$ cat src/rtl/uart_pkg.sv
// Shared UART definitions: transmit FSM state encoding and parameter defaults.
package uart_pkg;

    // Oversampling ticks per bit period and data bits per frame.
    localparam int OS_DEFAULT   = 16;
    localparam int DBIT_DEFAULT = 8;

    // Legal stop-bit counts; the stop period lasts STOP_BITS*OS ticks.
    localparam int STOP_BITS_MIN = 1;
    localparam int STOP_BITS_MAX = 2;

    typedef enum logic [2:0] {
        ST_IDLE   = 3'd0,
        ST_START  = 3'd1,
        ST_DATA   = 3'd2,
        ST_PARITY = 3'd3,
        ST_STOP   = 3'd4
    } tx_state_t;

    // Number of s_tick pulses spent in the stop state.
    function automatic int stop_ticks(input int stop_bits, input int os);
        return stop_bits * os;
    endfunction

endpackage

$ cat src/rtl/uart_tx_ctrl_if.sv
// Byte handshake between the host side (master) and the transmit sequencer (slave).
interface uart_tx_ctrl_if
    import uart_pkg::*;
#(
    parameter int DBIT = DBIT_DEFAULT
) ();

    logic            tx_valid;
    logic [DBIT-1:0] tx_data;
    logic            tx_ready;

    modport master (output tx_valid, output tx_data, input tx_ready);
    modport slave  (input tx_valid, input tx_data, output tx_ready);

endinterface

$ cat src/rtl/uart_baud_cfg.sv
// Configuration registers for the transmitter: baud divisor and parity mode.
// Writes are accepted only while the sequencer is idle; a write while busy
// is dropped and flagged with a one-cycle cfg_err pulse.
module uart_baud_cfg #(
    parameter int DIV_W     = 4,
    parameter int DIV_RESET = 9
) (
    input  logic             clk,
    input  logic             rst,
    input  logic             i_idle,
    input  logic             i_cfg_wr,
    input  logic [DIV_W-1:0] i_cfg_div,
    input  logic             i_cfg_par_en,
    input  logic             i_cfg_par_odd,
    output logic [DIV_W-1:0] o_baud_div,
    output logic             o_par_en,
    output logic             o_par_odd_eff,
    output logic             o_cfg_err
);

    logic [DIV_W-1:0] r_baud_div;
    logic             r_par_en;
    logic             r_par_odd;
    logic             r_cfg_err;
    logic             w_cfg_ok;

    assign w_cfg_ok = i_cfg_wr & i_idle;

    // Capture accepted config writes; flag writes that arrive mid-frame.
    always_ff @(posedge clk or negedge rst) begin
        if (!rst) begin
            r_baud_div <= DIV_W'(DIV_RESET);
            r_par_en   <= 1'b0;
            r_par_odd  <= 1'b0;
            r_cfg_err  <= 1'b0;
        end else begin
            // NOTE: sequential state uses non-blocking assignments so every
            // register samples the pre-edge values, regardless of statement order.
            r_cfg_err <= i_cfg_wr & ~i_idle;
            if (w_cfg_ok) begin
                r_baud_div <= i_cfg_div;
                r_par_en   <= i_cfg_par_en;
                r_par_odd  <= i_cfg_par_odd;
            end
        end
    end

    // A write in the same cycle as a handshake must steer that frame's parity,
    // so the odd/even selection bypasses the register while a write is accepted.
    assign o_par_odd_eff = w_cfg_ok ? i_cfg_par_odd : r_par_odd;
    assign o_par_en      = r_par_en;
    assign o_baud_div    = r_baud_div;
    assign o_cfg_err     = r_cfg_err;

endmodule

$ cat src/rtl/uart_tx_ctrl.sv
// UART transmit sequencer: start bit, DBIT data bits LSB first, optional
// parity, STOP_BITS stop bits, all timed by the oversampling s_tick.
module uart_tx_ctrl
    import uart_pkg::*;
#(
    parameter int DBIT      = DBIT_DEFAULT,
    parameter int OS        = OS_DEFAULT,
    parameter int DIV_W     = 4,
    parameter int DIV_RESET = 9,
    parameter int STOP_BITS = 1
) (
    input  logic               clk,
    input  logic               rst,
    uart_tx_ctrl_if.slave      if_tx,
    input  logic               i_cfg_wr,
    input  logic [DIV_W-1:0]   i_cfg_div,
    input  logic               i_cfg_par_en,
    input  logic               i_cfg_par_odd,
    output logic               o_cfg_err,
    output logic [DIV_W-1:0]   o_baud_div,
    input  logic               i_s_tick,
    output logic               o_tx,
    output logic               o_tx_busy,
    output logic               o_tx_done
);

    localparam int STOP_TICKS = stop_ticks(STOP_BITS, OS);
    localparam int S_W        = $clog2(STOP_TICKS);
    localparam int N_W        = (DBIT > 1) ? $clog2(DBIT) : 1;

    tx_state_t        r_state;
    tx_state_t        w_state_next;
    logic [S_W-1:0]   r_s_cnt;
    logic [N_W-1:0]   r_n;
    logic [DBIT-1:0]  r_shift;
    logic [DBIT-1:0]  w_shift_next;
    logic             r_par_bit;
    logic             r_tx;
    logic             w_tx_next;
    logic             w_tx_done;

    logic             w_idle;
    logic             w_handshake;
    logic             w_bit_end;
    logic             w_stop_end;
    logic             w_seg_end;
    logic             w_last_bit;
    logic             w_par_en;
    logic             w_par_odd_eff;

    uart_baud_cfg #(
        .DIV_W     (DIV_W),
        .DIV_RESET (DIV_RESET)
    ) u_baud_cfg (
        .clk           (clk),
        .rst           (rst),
        .i_idle        (w_idle),
        .i_cfg_wr      (i_cfg_wr),
        .i_cfg_div     (i_cfg_div),
        .i_cfg_par_en  (i_cfg_par_en),
        .i_cfg_par_odd (i_cfg_par_odd),
        .o_baud_div    (o_baud_div),
        .o_par_en      (w_par_en),
        .o_par_odd_eff (w_par_odd_eff),
        .o_cfg_err     (o_cfg_err)
    );

    assign w_idle      = (r_state == ST_IDLE);
    assign w_handshake = if_tx.tx_valid & w_idle;
    assign w_bit_end   = i_s_tick & (r_s_cnt == S_W'(OS - 1));
    assign w_stop_end  = i_s_tick & (r_s_cnt == S_W'(STOP_TICKS - 1));
    assign w_seg_end   = (r_state == ST_STOP) ? w_stop_end : w_bit_end;
    assign w_last_bit  = (r_n == N_W'(DBIT - 1));

    // State register; async reset aborts any frame in progress.
    always_ff @(posedge clk or negedge rst) begin
        if (!rst) begin
            r_state <= ST_IDLE;
        end else begin
            r_state <= w_state_next;
        end
    end

    // Next-state decode: each state ends on the tick that completes its period.
    always_comb begin
        // NOTE: default assignment first so no path leaves the signal unassigned,
        // which would otherwise infer a latch.
        w_state_next = r_state;
        case (r_state)
            ST_IDLE:   if (w_handshake) w_state_next = ST_START;
            ST_START:  if (w_bit_end)   w_state_next = ST_DATA;
            ST_DATA:   if (w_bit_end && w_last_bit)
                           w_state_next = w_par_en ? ST_PARITY : ST_STOP;
            ST_PARITY: if (w_bit_end)   w_state_next = ST_STOP;
            ST_STOP:   if (w_stop_end)  w_state_next = ST_IDLE;
            default:   w_state_next = ST_IDLE;
        endcase
    end

    // Outputs: next shift value, the line level for the next state, and tx_done.
    always_comb begin
        w_tx_done    = (r_state == ST_STOP) && w_stop_end;
        w_shift_next = r_shift;
        if (w_handshake) begin
            w_shift_next = if_tx.tx_data;
        end else if ((r_state == ST_DATA) && w_bit_end) begin
            w_shift_next = r_shift >> 1;
        end
        // The line is registered, so its value is derived from where the FSM goes next.
        w_tx_next = 1'b1;
        case (w_state_next)
            ST_START:  w_tx_next = 1'b0;
            ST_DATA:   w_tx_next = w_shift_next[0];
            ST_PARITY: w_tx_next = r_par_bit;
            default:   w_tx_next = 1'b1;
        endcase
    end

    // Datapath: tick counter, bit index, shift register, parity and line register.
    always_ff @(posedge clk or negedge rst) begin
        if (!rst) begin
            // NOTE: the shift register and counters are reset too; they are few
            // flops and a known value keeps the idle line and debug views clean.
            r_s_cnt   <= '0;
            r_n       <= '0;
            r_shift   <= '0;
            r_par_bit <= 1'b0;
            r_tx      <= 1'b1;
        end else begin
            r_shift <= w_shift_next;
            r_tx    <= w_tx_next;
            if (w_handshake) begin
                r_s_cnt   <= '0;
                r_par_bit <= (^if_tx.tx_data) ^ w_par_odd_eff;
            end else if (!w_idle && i_s_tick) begin
                r_s_cnt <= w_seg_end ? '0 : r_s_cnt + 1'b1;
            end
            if ((r_state == ST_START) && w_bit_end) begin
                r_n <= '0;
            end else if ((r_state == ST_DATA) && w_bit_end && !w_last_bit) begin
                r_n <= r_n + 1'b1;
            end
        end
    end

    assign if_tx.tx_ready = w_idle;
    assign o_tx_busy      = ~w_idle;
    assign o_tx           = r_tx;
    assign o_tx_done      = w_tx_done;

endmodule

$ cat src/flat_wrapper.sv
// flat-port wrapper written by rule: the top's interface ports become plain ports
module uart_tx_ctrl_flat import uart_pkg::*;
#(
    parameter int DBIT      = DBIT_DEFAULT,
    parameter int OS        = OS_DEFAULT,
    parameter int DIV_W     = 4,
    parameter int DIV_RESET = 9,
    parameter int STOP_BITS = 1
)
  (clk, rst, i_cfg_wr, i_cfg_div, i_cfg_par_en, i_cfg_par_odd, o_cfg_err, o_baud_div, i_s_tick, o_tx, o_tx_busy, o_tx_done, if_tx_tx_valid, if_tx_tx_data, if_tx_tx_ready);
  uart_tx_ctrl_if #(.DBIT(DBIT)) if_tx_i ();
  input  logic clk;
  input  logic rst;
  input  logic i_cfg_wr;
  input  logic [DIV_W-1:0] i_cfg_div;
  input  logic i_cfg_par_en;
  input  logic i_cfg_par_odd;
  output logic o_cfg_err;
  output logic [DIV_W-1:0] o_baud_div;
  input  logic i_s_tick;
  output logic o_tx;
  output logic o_tx_busy;
  output logic o_tx_done;
  input wire logic [$bits(if_tx_i.tx_valid)-1:0] if_tx_tx_valid;
  input wire logic [$bits(if_tx_i.tx_data)-1:0] if_tx_tx_data;
  output wire logic [$bits(if_tx_i.tx_ready)-1:0] if_tx_tx_ready;
  assign if_tx_i.tx_valid = if_tx_tx_valid;
  assign if_tx_i.tx_data = if_tx_tx_data;
  assign if_tx_tx_ready = if_tx_i.tx_ready;
  uart_tx_ctrl #(.DBIT(DBIT), .OS(OS), .DIV_W(DIV_W), .DIV_RESET(DIV_RESET), .STOP_BITS(STOP_BITS)) u_core (.clk(clk), .rst(rst), .if_tx(if_tx_i), .i_cfg_wr(i_cfg_wr), .i_cfg_div(i_cfg_div), .i_cfg_par_en(i_cfg_par_en), .i_cfg_par_odd(i_cfg_par_odd), .o_cfg_err(o_cfg_err), .o_baud_div(o_baud_div), .i_s_tick(i_s_tick), .o_tx(o_tx), .o_tx_busy(o_tx_busy), .o_tx_done(o_tx_done));
endmodule
$ cat config.mk
export PLATFORM = asap7
export DESIGN_NAME = uart_tx_ctrl_flat
export DESIGN_NICKNAME = d
export VERILOG_FILES = /design/src/rtl/uart_pkg.sv /design/src/rtl/uart_tx_ctrl_if.sv /design/src/rtl/uart_baud_cfg.sv /design/src/rtl/uart_tx_ctrl.sv /design/src/flat_wrapper.sv
export SDC_FILE = /design/constraint.sdc
export NUM_CORES = 1
export LEC_CHECK = 0
export ABC_AREA = 1
export BUFFER_PORTS_ARGS = -buffer_cell BUFx4_ASAP7_75t_R
export CORE_UTILIZATION = 50
export CORNER = TC
export CTS_BUF_LIST = BUFx4_ASAP7_75t_R BUFx8_ASAP7_75t_R BUFx16f_ASAP7_75t_R
export CTS_CLUSTER_SIZE = 40
export DETAILED_ROUTE_END_ITERATION = 8
export PLACE_DENSITY = 0.73
export SYNTH_ARGS = -nofsm -noshare
export SYNTH_HDL_FRONTEND = slang
export SYNTH_SLANG_ARGS = --single-unit
$ cat constraint.sdc
# times in ps, capacitances in fF
create_clock -name clk -period 504 [get_ports clk]
set_input_delay 100.8 -clock clk [delete_from_list [all_inputs] [get_ports clk]]
set_output_delay 100.8 -clock clk [all_outputs]
set_load 10 [all_outputs]
==> impl_metrics.toml <==
[outcome]
status = "completed"

[global_route]
grt_pass1_wl_um = 691
grt-ovfl-total = 0
grt_max_degree = 28
grt_pass1_vias = 1601
grt_use_total_pct = 6.91

[pwr]
p_total_mw = 0.287
power_density_nw_per_um2 = 9650
irDropWorstVdd_mv = 1.89
p_leak_nw = 19.7

[timing]
min_period_over_period_pct = 73.2
timing.fmax_mhz = 2710
hold_violations = 0
final-max-slew-violation-count = 0
final-setup-viol-count = 0
tightestPinTransition_ps = 89.5
slew_headroom_pct = 72.0
rsz0062_at_grt = "no"
setup_slack_ps = 135
period_needed_ps = 369
clock_skew_ps = 2.55
tns_ps = 0
hold_ws_ps = 51.5

[logic_synthesis]
ys_ff_latch = 27
synth_area_leaders = "DFFASRHQNx1, AO21x1, INVx1"
synth_top_cell_area_share_pct = 41.9
syn_inst = 172
yosysUniqueCellTypes = 30
synth-main-ff-cell = "DFFASRHQNx1"
yosysSeqAreaShare_pct = 41.9
async_reset_ff_share_pct = 100
syn_area_per_cell_sq_um = 0.142
netlist_area_sq_um = 24.4
yosysTopAreaCell = "DFFASRHQNx1"
yosys_warnings = 1

[worst_setup_path]
path_max_fanout = 7
path_cells = "NAND3x1 > BUFx4"
crit_arrival_ps = 268
critPathMaxStageDelay_ps = 98
critical_path.top_delay_family = "flip-flops"
crit_type = "reg2out"
r2r_end = "u_core.r_shift[7]$_DFFE_PN0P_"
endpoint_kind = "output pin"
start_kind = "register"
slowest_stage = "DFFASRHQNx1"
crit_buf_inv = 1
reg2reg_setup_slack_ps = 211
required_ps = 403
reg2reg_from = "u_core.r_state[0]$_DFF_PN0_"
reg2reg_depth = 6

[clock_network]
hold_buffers = 0
cts_resized = 0
clock_path_buffers = 2
cts_setup_buffers = 0
cts_made_buffers = 3
cts_tree = "done"
cts_root_buf = "BUFx4"
cts.clk_slew.worst_paths_ps = 27
htree_levels = 1
numClockSinks = 27
insertion_delay_ps = 54

[routing]
dr_total_vias = 1593
viasPerCell = 5.79
firstDrtPassIters = 3
wl_m4_um = 25
wl_m3_um = 208
drc_errors = 0
wl_per_cell_um = 1.47
drt-m2-wl_um = 144
first_iter_violations = 51
wirelength_um = 404
antenna_left = 0

[floorplan]
core_sq_um = 46.7
rows = 25
initial_core_util_pct = 52.3
ios = 28
die_x_um = 8.99
die_area_sq_um = 80.8
fp.dieH_um = 8.99

[place]
io_buffers = 27
pre_cts_slack_ps = 165
place.gp.congestion = 0.538
place_hpwl_um = 326

[job]
drv_cap = 0

[final_layout]
area_growth_pct = 21.6
utilization_pct = 63.7
fillers = 261
drive_gt1_share_pct = 26.2
nets = 245
diodes = 0

[min_path]
hold_class = "in2async"
-- power by group --
part           switching, mW  total (mW)  internal, mW  leakage (nW)
Combinational         0.0854       0.141        0.0554          14.7
Sequential            0.0197       0.113        0.0933          4.55
Clock                 0.0185      0.0329        0.0144         0.477
Total                  0.124       0.287         0.163          19.7
-- cell families (layout without fill, tap and decap cells) --
group	count (synthesis)	after routing	share of synthesized area, %
buffers and inverters	38	65	8.42
AOI/OAI and AO/OA	41	41	17.8
DFF	27	27	41.9
other	1	27	0.179
and+or+nand+nor	56	56	25.8
xor gates and xnor gates	9	9	5.91
-- metrics by stage --
step                      area (sq um)  std cells
final                             29.7        275
after CTS                         29.7        275
after global routing              29.7        275
after global placement            29.3        271
after detailed placement          29.3        271
after floorplan                   25.6        198
-- cells in the mapped netlist (3+ instances only) --
| cell type | number |
|---|---|
| AO21x1 | 18 |
| NOR2x1 | 11 |
| INVx1 | 30 |
| NAND2x2 | 3 |
| NOR2x2 | 4 |
| DFFASRHQNx1 | 27 |
| NAND2x1 | 12 |
| AOI21x1 | 10 |
| AO22x1 | 7 |
| AND3x1 | 10 |
| OR3x1 | 4 |
| XOR2x2 | 7 |
| OAI21x1 | 3 |
-- cell usage in the layout, fill, tap and decap left out, types with 3 or more instances in the layout --
cell type and instances:
AOI21x1 10, OAI21x1 3, INVx1 30, AO22x1 7, BUFx4 31, NAND2x2 3, NAND2x1 12, DFFASRHQNx1 27
NOR2x2 4, XOR2x2 7, TIEHIx1 27, AO21x1 18, OR3x1 4, NOR2x1 11, AND3x1 10
-- sequential cells by signal (all words and copies together), names as in the netlist --
signal,count
u_core.o_tx,1
u_core.u_baud_cfg.r_par_odd,1
u_core.r_shift,8
u_core.r_state,3
u_core.r_s_cnt,4
u_core.r_n,3
u_core.r_par_bit,1
u_core.u_baud_cfg.o_baud_div,4
u_core.u_baud_cfg.o_cfg_err,1
u_core.u_baud_cfg.o_par_en,1
-- routing by layer --
metal	GRT usage (%)	part of all wire, %	vias to the layer above
M7	0	0	-
M6	0	0	0
M5	3.30	6.2	0
M4	1.78	6.2	25
M3	14.1	51	73
M2	14.4	36	866
M1	-	-	629
-- worst reg2reg max path, stage delays in order (launching register included) --
cell	delay [ps]
DFFASRHQNx1	87
NAND2x2	32
NOR2x2	34
AND2x4	40
INVx1	25
AND2x2	33
AO22x1	26
-- cell type report --
class / count / area (sq um) / share of cell area (%)
Tie cell: 27 / 1.18 / 3.98
Clock buffer: 4 / 0.408 / 1.37
Tap cell: 50 / 1.46 / 4.91
Multi-Input combinational cell: 106 / 12.1 / 40.7
Timing Repair Buffer: 27 / 2.76 / 9.28
Sequential cell: 27 / 10.2 / 34.5
Inverter: 34 / 1.57 / 5.30
-- how the worst max path moves through the flow --
stage                           end  slack, ps  cells after the start                        start
after floorplan           o_tx_done        193                      3                     i_s_tick
after global placement    o_tx_done        166                      5                     i_s_tick
after detailed placement  o_tx_done        165                      5                     i_s_tick
after CTS                 o_tx_busy        134                      2  u_core.r_state[1]$_DFF_PN0_
after global routing      o_tx_busy        125                      2  u_core.r_state[1]$_DFF_PN0_
final                     o_tx_busy        135                      2  u_core.r_state[1]$_DFF_PN0_
(Power assumes the default switching activity.)
